## src/rtl/pdp_pkg.sv

```systemverilog
// Shared definitions for the pseudo-dual-port EBR wrapper blocks (read and write side).
package pdp_pkg;

    typedef enum logic [1:0] {
        IDLE  = 2'd0,
        RUN   = 2'd1,
        DRAIN = 2'd2
    } pdp_state_t;

    localparam int PDP_FIFO_DEPTH = 4;

    // Read latency implied by each EBR REGMODE setting.
    localparam int PDP_LAT_NOREG  = 1;
    localparam int PDP_LAT_OUTREG = 2;

    function automatic int regmode_latency(input string regmode);
        return (regmode == "OUTREG") ? PDP_LAT_OUTREG : PDP_LAT_NOREG;
    endfunction

endpackage

```

## src/rtl/pdp_rd_fifo.sv

```systemverilog
// Small output FIFO for the read streamer; depth fixed by the package, no overflow
// protection because the caller only pushes against reserved credit.
module pdp_rd_fifo
    import pdp_pkg::*;
#(
    parameter int WIDTH = 10
) (
    input  logic                                    clk,
    input  logic                                    rst,
    input  logic                                    push,
    input  logic [WIDTH-1:0]                        din,
    input  logic                                    pop,
    output logic [WIDTH-1:0]                        dout,
    output logic                                    empty,
    output logic [$clog2(PDP_FIFO_DEPTH+1)-1:0]     count
);
    localparam int PW = $clog2(PDP_FIFO_DEPTH);
    localparam int CW = $clog2(PDP_FIFO_DEPTH + 1);

    logic [WIDTH-1:0] mem [PDP_FIFO_DEPTH];
    logic [PW-1:0]    wr_ptr, rd_ptr;

    always_ff @(posedge clk or posedge rst) begin
        if (rst) begin
            wr_ptr <= '0;
            rd_ptr <= '0;
            count  <= '0;
        end else begin
            if (push) wr_ptr <= wr_ptr + PW'(1);
            if (pop)  rd_ptr <= rd_ptr + PW'(1);
            count <= count + CW'(push) - CW'(pop);
        end
    end

    always_ff @(posedge clk) begin
        if (push) mem[wr_ptr] <= din;
    end

    assign dout  = mem[rd_ptr];
    assign empty = (count == '0);

endmodule

```

## src/rtl/pdp_rd_stream.sv

```systemverilog
// Sequential read engine for a pseudo-dual-port EBR: turns (addr, len) commands into
// RAM reads and returns the words as a valid/ready stream with a last marker.
module pdp_rd_stream
    import pdp_pkg::*;
#(
    parameter int ADDR_WIDTH = 10,
    parameter int DATA_WIDTH = 9,
    parameter int RD_LATENCY = 1,
    parameter int LEN_WIDTH  = 11
) (
    input  logic                  CLKR,
    input  logic                  RST,
    input  logic                  CMD_VALID,
    output logic                  CMD_READY,
    input  logic [ADDR_WIDTH-1:0] CMD_ADDR,
    input  logic [LEN_WIDTH-1:0]  CMD_LEN,
    output logic [ADDR_WIDTH-1:0] ADR,
    output logic                  CER,
    output logic                  OCER,
    input  logic [DATA_WIDTH-1:0] DO,
    output logic                  M_VALID,
    input  logic                  M_READY,
    output logic [DATA_WIDTH-1:0] M_DATA,
    output logic                  M_LAST,
    output logic                  BUSY,
    output logic                  DONE
);
    localparam int CW = $clog2(PDP_FIFO_DEPTH + 1);

    if (RD_LATENCY != PDP_LAT_NOREG && RD_LATENCY != PDP_LAT_OUTREG) begin : g_bad_latency
        $error("pdp_rd_stream: RD_LATENCY must be 1 (NOREG) or 2 (OUTREG)");
    end

    pdp_state_t            state;
    logic [ADDR_WIDTH-1:0] addr_cnt;
    logic [LEN_WIDTH-1:0]  remaining;
    logic [RD_LATENCY:1]   vld_pipe, last_pipe;
    logic [CW-1:0]         fifo_count, inflight;
    logic [DATA_WIDTH:0]   fifo_dout;
    logic                  fifo_empty, issue, pop;

    always_comb begin
        inflight = '0;
        for (int i = 1; i <= RD_LATENCY; i++) inflight = inflight + CW'(vld_pipe[i]);
    end

    // Every read reserves a FIFO slot at issue, so the latency pipe never has to stall.
    assign issue = (state == RUN) && (remaining != '0) &&
                   ((fifo_count + inflight) < CW'(PDP_FIFO_DEPTH));
    assign pop   = M_VALID && M_READY;

    assign CMD_READY = (state == IDLE);
    assign BUSY      = (state != IDLE);
    assign CER       = issue;
    assign ADR       = addr_cnt;
    assign OCER      = (RD_LATENCY == PDP_LAT_OUTREG) ? vld_pipe[1] : 1'b0;
    assign M_VALID   = !fifo_empty;
    assign M_DATA    = fifo_dout[DATA_WIDTH-1:0];
    assign M_LAST    = fifo_dout[DATA_WIDTH] && M_VALID;

    always_ff @(posedge CLKR or posedge RST) begin
        if (RST) begin
            vld_pipe  <= '0;
            last_pipe <= '0;
        end else begin
            vld_pipe[1]  <= issue;
            last_pipe[1] <= issue && (remaining == LEN_WIDTH'(1));
            for (int i = 2; i <= RD_LATENCY; i++) begin
                vld_pipe[i]  <= vld_pipe[i-1];
                last_pipe[i] <= last_pipe[i-1];
            end
        end
    end

    always_ff @(posedge CLKR or posedge RST) begin
        if (RST) begin
            state     <= IDLE;
            addr_cnt  <= '0;
            remaining <= '0;
            DONE      <= 1'b0;
        end else begin
            DONE <= 1'b0;
            unique case (state)
                IDLE: if (CMD_VALID) begin
                    addr_cnt  <= CMD_ADDR;
                    remaining <= CMD_LEN;
                    if (CMD_LEN != '0) state <= RUN;
                    else               DONE  <= 1'b1;
                end
                RUN: if (issue) begin
                    addr_cnt  <= addr_cnt + ADDR_WIDTH'(1);
                    remaining <= remaining - LEN_WIDTH'(1);
                    if (remaining == LEN_WIDTH'(1)) state <= DRAIN;
                end
                DRAIN: if (pop && M_LAST) begin
                    state <= IDLE;
                    DONE  <= 1'b1;
                end
                default: state <= IDLE;
            endcase
        end
    end

    pdp_rd_fifo #(.WIDTH(DATA_WIDTH + 1)) u_fifo (
        .clk   (CLKR),
        .rst   (RST),
        .push  (vld_pipe[RD_LATENCY]),
        .din   ({last_pipe[RD_LATENCY], DO}),
        .pop   (pop),
        .dout  (fifo_dout),
        .empty (fifo_empty),
        .count (fifo_count)
    );

endmodule

```

## config.mk

```make
export PLATFORM = ihp-sg13g2
export DESIGN_NAME = pdp_rd_stream
export DESIGN_NICKNAME = d
export VERILOG_FILES = /design/src/rtl/pdp_pkg.sv /design/src/rtl/pdp_rd_fifo.sv /design/src/rtl/pdp_rd_stream.sv
export SDC_FILE = /design/constraint.sdc
export NUM_CORES = 1
export LEC_CHECK = 0
export BUFFER_PORTS_ARGS = -buffer_cell sg13g2_buf_2
export CAP_MARGIN = 30
export CORE_MARGIN = 22
export CORE_UTILIZATION = 45
export CTS_CLUSTER_SIZE = 7
export DETAILED_ROUTE_END_ITERATION = 10
export GPL_TIMING_DRIVEN = 0
export HOLD_SLACK_MARGIN = 0.1
export MAX_ROUTING_LAYER = Metal4
export PLACE_DENSITY = 0.65
export SLEW_MARGIN = 15
export SYNTH_ARGS = -nofsm -noshare
export SYNTH_HDL_FRONTEND = slang
export SYNTH_HIERARCHICAL = 1
export SYNTH_SLANG_ARGS = --single-unit
```

## constraint.sdc

```tcl
create_clock -name CLKR -period 1.4 [get_ports CLKR]
set_clock_uncertainty 0.1 [all_clocks]
set_input_delay 0.14 -clock CLKR [delete_from_list [all_inputs] [get_ports CLKR]]
set_output_delay 0.14 -clock CLKR [all_outputs]
set_load 0.01 [all_outputs]
```

# Word-level counts from Yosys, hierarchy flattened
# Memory sizes are Yosys's and may differ from the RTL's.
# Cells that the tools add are included.
# totals
ram_bits	40
output_inout_bits	26
memories	1
elab_cells	58
reg_bits	33
input_bits	34
# classes
order_cmp	1
add_sub_neg	6
reduce_logical	15
eq_ne	8
n_mux	18
# memory_table
name	depth	width	rd	rd_clocked_by_memory_dff	write_ports	line_no	text
u_fifo.mem	4	10	1	0	1	pdp_rd_fifo.sv:20	logic [WIDTH-1:0] mem [PDP_FIFO_DEPTH];
# op_table
operator	n
$mux W11	2
$pmux W11 S2	1
$reduce_bool A11 Y1	2
$mux W10	2
$pmux W10 S2	1
$eq A11 B1 Y1 const B	1
$sub A11 B1 Y11 const B	1
$add A10 B1 Y10 const B	1
$mux W2	5
$logic_and A1 B1 Y1	6
$ne A2 B2 Y1 const B	3
$pmux W2 S3	1
$mux W1	5
$reduce_and A5 Y1	1
$add A2 B1 Y2 const B	2
$ne A2 B1 Y1 const B	2
$reduce_bool A2 Y1	2
$add A3 B1 Y3	1
$logic_not A3 Y1	1
$lt A3 B3 Y1 const B	1
$reduce_and A3 Y1	1
$sub A3 B1 Y3	1
$eq A2 B1 Y1 const B	1
$eq A2 B2 Y1 const B	1
3 further kinds	3

# Logic depth before layout (Yosys ltp)
# Gate-level depths: netlist (run 1).
# logic_depth
word_depth	6
mapped_depth	7
mapped_depth_nobuf	6

# Modules after synthesis
# The synthesis (run 1) kept the hierarchy.
# by_module_without_submodules
mod	seq_area_each_um2	n_inst	cells_per_inst	area_per_inst_um2
pdp_rd_fifo	2302.5	1	130	3832.0
pdp_rd_stream	1273.7	1	206	2980.4

# Least setup slack after synthesis (run 1)
# OpenSTA, ideal clock, no wires.
# synth_path
kind	reg-to-reg
start	register remaining[3]
end	register remaining[10]
slack_ns	0.213
path_stages_with_launch	8
synth_period_minus_slack_ns	1.187
setup_ns	0.127
arrival_time_ns	0.960
path_buffers	2
required_ns	1.173
cell_sequence	dfrbpq_1 > nor4_2 > nand4_1 > nand3_1 > buf_8 > nand2_2 > buf_8 > a22oi_1
# synth_between
elab_chain_cells	5
elab_cells_between_ends	8
cone_classes	add/sub (1); eq/ne (1); mux (2); reduce/logical (4)
# synth_rtl
element	line_no	text
from (decl)	pdp_rd_stream.sv:36	logic [LEN_WIDTH-1:0] remaining;
from (signal assigned)	pdp_rd_stream.sv:92	remaining <= remaining - LEN_WIDTH'(1);
branches (longest 5 deep; another with $sub A11 B1 Y11)	-	
# Parallel ways; which one is timed is not known. The select of a mux whose other input is x is not followed.
# A chain may end at the register's enable or synchronous reset.

# Worst setup path after layout (run 1)
# layout_path
start	register u_fifo.count[1]
end	output port CER
# layout_between
elab_chain_cells	3
# layout_rtl
element	line_no	text
from (decl)	pdp_rd_fifo.sv:15	output logic [$clog2(PDP_FIFO_DEPTH+1)-1:0] count
from (signal assigned)	pdp_rd_fifo.sv:31	count <= count + CW'(push) - CW'(pop);
$add A3 B1 Y3	pdp_rd_stream.sv:49	((fifo_count + inflight) < CW'(PDP_FIFO_DEPTH));
$lt A3 B3 Y1	pdp_rd_stream.sv:49	
$logic_and A1 B1 Y1	pdp_rd_stream.sv:48	assign issue = (state == RUN) && (remaining != '0) &&
to (decl)	pdp_rd_stream.sv:18	output logic CER,
# No other way between the ends.

==> results.cfg, run 1 <==
[status]
run_status = finished, violations left
violations = fanout limit, setup timing

[critical_path]
cp_slowest_cell = dfrbpq_2
end_kind = output port
cp_common_cell = nand3_1
reg2reg_depth = 7
startpoint_type = flop
reg2reg_from = u_fifo/count[1]
required_ns = 1.16
path_max_fanout = 5
rrSetupSlack_ns = 0.02
crit_family = simple AND/OR/NAND/NOR gates
cpPeakStageDelay_ns = 0.19
worstPathCellList = nand3_1, xor2_1, nand3_1, inv_2, buf_8
reg2reg_to = remaining[2]
path_class = flop to output port
arrival_ns = 1.18
crit_buf_inv = 2

[grt]
grt_pass1_wl_mm = 22.34
grt_pass1_vias = 3357
grt_antenna_before_repair = 0
grt_overflow = 0
grt_usage_pct = 9.730
grt_max_degree = 17

[logic_synthesis]
synth-compound-area-share_pct = 10.99
synth_cell_types = 37
synth-simple-area-share_pct = 11.80
synth_cells = 336
syn_area_sq_mm = 0.006813
synth-seq-area-share_pct = 52.50
avgSynthCellArea_sq_um = 20.28
yosys_warnings = 4
ys_ff_latch = 73
yosys-mux-area-fraction_pct = 16.78
synth_comb_area_leader = multiplexers
synth_xor_area_share_pct = 1.705

[cells_and_area]
antenna_cells = 0
drive_gt1_share_pct = 21.97
nFillCells = 758
area_growth_pct = 31.72
stdcell_area_sq_mm = 0.008974
layout.nets = 557

[sta]
fin_crit_sh_pct = 101.1
worst_slew_pin_slew_ns = 0.2834
fin_ws_ns = -0.01505
drv_fanout = 1
setup_viol = 1
grt_setup_unrepaired = true
finalHoldViolCount = 0
min_period_ns = 1.415
max_freq_mhz = 706.7
slew_headroom_pct = 88.70
slew_violations = 0

[power_and_ir_drop]
finalPower_uw = 9288
p_leak_uw = 0.4356
peakVddDrop_mv = 13.08
power.density_mw_per_mm2 = 1035

[flow_run]
drv_cap = 0

[clock_network]
clk_pin_slew_ns = 0.03
cts_tree = built
clk_latency_ns = 0.33
htree_levels = 4
clockBufferDepth = 2
root_buffer = buf_4
clock_sinks = 73
cts_inserted_buffers = 17

[floorplan]
nWellTaps = 0
die-area_sq_mm = 0.02790
ioPinCount = 60
rows = 32
die_w_um = 167.0
core_sq_mm = 0.01486
dieHeight_um = 167.0
start_util_pct = 45.84

[detailed_routing]
wl_per_cell_um = 26.45
dr.pass1.iters = 4
ant_nets = 0
drc = 0
totalWireLength_mm = 13.97
drtIter0Drc = 210
routed_via_density = 5.824
num_vias = 3075

[worst_hold_path]
min_path_type = flop to flop
min_path_cells = 2
min-delay-start = ADR[3]
min_to = ADR[3]

[placement]
gp_congestion = 0.6597
io_buffers = 58
post_dp_cell_area_sq_mm = 0.007775
dp_hpwl_mm = 10.19
[state kept, by name (all words and copies together) (netlist names)]
| name | flops |
|---|---|
| u_fifo/mem | 40 |
| u_fifo/wr_ptr | 2 |
| vld_pipe | 1 |
| DONE | 1 |
| last_pipe | 1 |
| u_fifo/rd_ptr | 2 |
| u_fifo/count | 3 |
| state | 2 |
| ADR | 10 |
| remaining | 11 |
[kinds of logic (layout without fill, tap and decap cells)]
logic type | after synthesis | count (layout)
flops | 73 | 73
mux | 52 | 52
buf+inv | 43 | 196
simple gates | 84 | 84
compound gates | 74 | 74
other cells | 2 | 41
xor+xnor | 8 | 8
[power by group]
| part | switching, uW | internal [uW] |
|---|---|---|
| Combinational | 1390 | 1900 |
| Clock | 572 | 875 |
| Sequential | 424 | 4130 |
[worst max path at each step]
stage	start	to	slack, ns	depth (start not counted)
2_1_floorplan	remaining[3]	remaining[10]	0.21	7
3_3_place_gp	u_fifo/count[1]	remaining[7]	-0.01	7
3_5_place_dp	remaining[3]	remaining[2]	-0.36	9
4_1_cts	vld_pipe	CER	-0.01	5
5_1_grt	u_fifo/count[1]	CER	-0.1	5
6_report	u_fifo/count[1]	CER	-0.02	5
[stage by stage]
stage	TNS (ns)	hold slack [ns]	util [%]	setup WS, ns	std cells
2_1_floorplan	0	0.1479	-	0.2127	375
3_3_place_gp	-0.01104	0.1878	51.28	-0.01104	433
3_5_place_dp	-3.587	0.1933	52.31	-0.3597	454
4_1_cts	-0.009605	0.2026	59.46	-0.009605	517
5_1_grt	-0.7362	0.2246	60.38	-0.09869	528
6_report	-0.01505	0.1980	60.38	-0.01505	528
[cells in the mapped netlist, drive strengths merged]
library cell,number,area [sq um]
buf,22,288.5
nor3,7,85.28
mux2,42,762.0
mux4,10,381.0
a21oi,8,72.58
nand3,14,127.0
or2,2,18.14
xnor2,4,58.06
or3,1,12.70
nor2b,6,54.43
dfrbpq,73,3576
tiehi,1,7.258
a22oi,19,206.1
tielo,1,7.258
and3,2,25.40
nor2,10,76.20
inv,21,121.6
and2,9,81.65
a21o,9,114.3
nand2,15,116.1
a221oi,2,29.03
nand3b,2,25.40
nand4,3,32.66
and4,2,29.03
o21ai,36,326.6
nand2b,6,54.43
nor4,5,65.32
xor2,4,58.06
[timing repair]
item | in CTS | in global routing
setup buffers | 8 | 11
pin swaps | 7 | 5
hold buffers | 33 | 0
resized for setup | 16 | 10
endpoints found under the hold margin | 69 | 0
setup endpoints to repair | 27 | 19
[cell usage in the layout, fill, tap and decap left out, drive strengths merged, types with 8 or more instances in the layout]
cell | synthesis | final
buf | 22 | 135
dlygate4sd3 | 0 | 33
inv | 21 | 28
tiehi | 1 | 40
mux2 | 42 | 42
and2 | 9 | 9
nor2 | 10 | 10
a21o | 9 | 9
dfrbpq | 73 | 73
a21oi | 8 | 8
nand3 | 14 | 14
mux4 | 10 | 10
o21ai | 36 | 36
nand2 | 15 | 15
a22oi | 19 | 19
[area by class of cell]
cell class                 count  area [sq um]  area share [%]
sequential                    73          3589           39.99
inverter                      21         121.6           1.355
timing repair buffer         131          1435           15.99
tie                           41         297.6           3.316
clock inverter                 7         38.10          0.4246
buffer                        20         270.3           3.013
multi-input combinational    218          2830           31.54
clock buffer                  17         391.9           4.367
[routing by layer]
metal   up-vias  global-route usage, %  wire length [um]
Metal1     1617                      -                 -
Metal2     1385                  18.06              7419
Metal3       73                  10.80              5961
Metal4        0                      0               586
Metal5        -                      -                 0
[worst reg2reg max path, stage by stage, from the launching register on]
cell and delay [ns]:
dfrbpq_2 0.19, nand3_1 0.10, xor2_1 0.15, nand3_1 0.18
inv_2 0.13, buf_1 0.20, o21ai_1 0.12, a22oi_1 0.09
Power figures use the tool's default switching activity.
==> run 2: changes to the inputs <==
--- a/config.mk
+++ b/config.mk
@@ -12,7 +12,7 @@
 export CTS_CLUSTER_SIZE = 7
 export DETAILED_ROUTE_END_ITERATION = 10
 export GPL_TIMING_DRIVEN = 0
-export HOLD_SLACK_MARGIN = 0.1
+export HOLD_SLACK_MARGIN = 0.12
 export MAX_ROUTING_LAYER = Metal4
 export PLACE_DENSITY = 0.65
 export SLEW_MARGIN = 15
==> constraint.sdc (replaced) <==
create_clock -name CLKR -period 1.8 [get_ports CLKR]
set_clock_uncertainty 0.1 [all_clocks]
set_input_delay 0.18 -clock CLKR [delete_from_list [all_inputs] [get_ports CLKR]]
set_output_delay 0.18 -clock CLKR [all_outputs]
set_load 0.01 [all_outputs]
==> run 2 against run 1 <==
  * Power fell by 24%
  * Clock-buffer cell count did not move
  * Critical endpoint is now remaining[5]
  * Global-route usage decreased by 0.12 points
  * Register-to-register slack improved by 0.06 ns
  * Die area did not move
  * Sequential power shrank 22%
  * Clock power is 23% lower
  * The run ends with fanout limit unresolved
  * Combinational power decreased by 28%
  * Hold slack lost 0.059 ns
  * Cell area decreased by 2.5%
==> results.cfg, run 2 (synthesized netlist as in run 1, its figures left out) <==
[status]
run_status = finished, violations left
violations = fanout limit

[sta]
max_freq_mhz = 582.7
slew_headroom_pct = 88.73
fin_crit_sh_pct = 95.34
setup_viol = 0
min_period_ns = 1.716
grt_setup_unrepaired = false
drv_fanout = 1
slew_violations = 0
setup-tns-final_ns = 0
finalHoldViolCount = 0
worst_slew_pin_slew_ns = 0.2826

[clock_network]
root_buffer = buf_4
htree_levels = 4
clk_latency_ns = 0.33
clock_sinks = 73
clockBufferDepth = 2
cts_inserted_buffers = 17
clk_pin_slew_ns = 0.03
cts_tree = built

[floorplan]
rows = 32
nWellTaps = 0
core_sq_mm = 0.01486
ioPinCount = 60
dieHeight_um = 167.0
start_util_pct = 45.84
die-area_sq_mm = 0.02790
die_w_um = 167.0

[detailed_routing]
num_vias = 3033
dr.pass1.iters = 4
wl_per_cell_um = 26.84
totalWireLength_mm = 13.72
routed_via_density = 5.935
drc = 0
ant_nets = 0
drtIter0Drc = 199

[power_and_ir_drop]
p_leak_uw = 0.4466
peakVddDrop_mv = 8.581
power.density_mw_per_mm2 = 801.9

[cells_and_area]
fin_cells = 511
antenna_cells = 0
stdcell_area_sq_mm = 0.008747
top_register = u_fifo/mem
most-common-layout-cells = 73 x dfrbpq_1, 65 x buf_2, 42 x mux2_1
layout.nets = 540
layout.cells.most_common = dfrbpq_1
largest_reg_flops = 40
drive_gt1_share_pct = 19.57
area_growth_pct = 28.39

[placement]
dp_hpwl_mm = 10.19
post_dp_cell_area_sq_mm = 0.007775
gp_congestion = 0.6597
placed_cells = 454
io_buffers = 58

[grt]
grt_usage_pct = 9.613
grt_pass1_wl_mm = 22.06
grt_antenna_before_repair = 0
grt_overflow = 0
grt_pass1_vias = 3321
grt_max_degree = 17

[critical_path]
reg2reg_from = u_fifo/count[1]
startpoint_type = flop
path_class = flop to flop
path_max_fanout = 8
end_kind = flop
required_ns = 1.90
arrival_ns = 1.81
critPathLaunch = u_fifo/count[1]

[flow_run]
drv_cap = 0

[worst_hold_path]
min_path_type = input pin to asynchronous set/reset pin
-- run 2: cell types whose count changed in the layout (fill, tap and decap cells not counted) --
cell / delta
buf_4: -1
nor3_1: +1
nor2_1: +2
buf_8: -4
buf_1: -12
nor2_2: -2
nor2b_2: -1
nor2b_1: +1
dfrbpq_1: +7
dfrbpq_2: -7
nor3_2: -1
-- run 2: through the flow --
| step | utilization [%] | power [uW] | setup slack [ns] | hold WS [ns] |
|---|---|---|---|---|
| floorplan | - | 5124 | 0.6127 | 0.1804 |
| global placement | 51.28 | 5754 | 0.3890 | 0.1878 |
| detailed placement | 52.31 | 5873 | 0.04033 | 0.1933 |
| CTS | 58.83 | 7071 | 0.01463 | 0.1284 |
| global route | 58.85 | 7393 | 0.0009208 | 0.1242 |
| finish | 58.85 | 7014 | 0.08380 | 0.1389 |
-- run 2: path summary, 6_finish.rpt --
kind	slack (ns)	end	cells past startpoint
worst max-delay path	0.08	remaining[5]	9
worst min-delay path	0.14	u_fifo/wr_ptr[0]	2
worst max register to register	0.08	remaining[5]	9
worst min register to register	0.20	ADR[3]	2
max in group asynchronous	1.19	DONE	4
min in group CLKR	0.20	ADR[3]	2
-- run 2: power by group --
part / total (uW) / internal [uW] / switching, uW
registers: 3530 / 3200 / 334
logic: 2360 / 1330 / 1030
clock network: 1120 / 680 / 443
total: 7010 / 5210 / 1800
-- run 2: cell type report --
class,instances,area (sq um)
plain buffers,22,288.5
clock buffers,17,391.9
clock inverters,7,38.10
fillers,765,6116
inverters,21,121.6
multi-input cells,218,2812
flip-flops and latches,73,3576
tie cells,41,297.6
repair buffers,112,1221
-- run 2: repair_timing --
action,4_1_cts,5_1_grt
setup endpoints to repair,0,15
resized for setup,0,2
hold buffers,33,0
hold endpoints to repair,62,0
setup buffers,0,0
-- run 2: routing by layer --
metal	share of wire [%]	global-route usage [%]	wire length [um]	vias up
Metal1	-	-	-	1582
Metal2	54	17.77	7408	1377
Metal3	43	10.72	5903	74
Metal4	2.9	0	404	0
Metal5	0	-	0	-
-- run 2: critical path: stages (launching register included) --
cell,delay (ns)
dfrbpq_1,0.23
nand3_1,0.11
xor2_1,0.17
nand3_1,0.20
buf_8,0.13
buf_2,0.13
nand2_2,0.10
buf_8,0.09
buf_1,0.21
a22oi_1,0.12
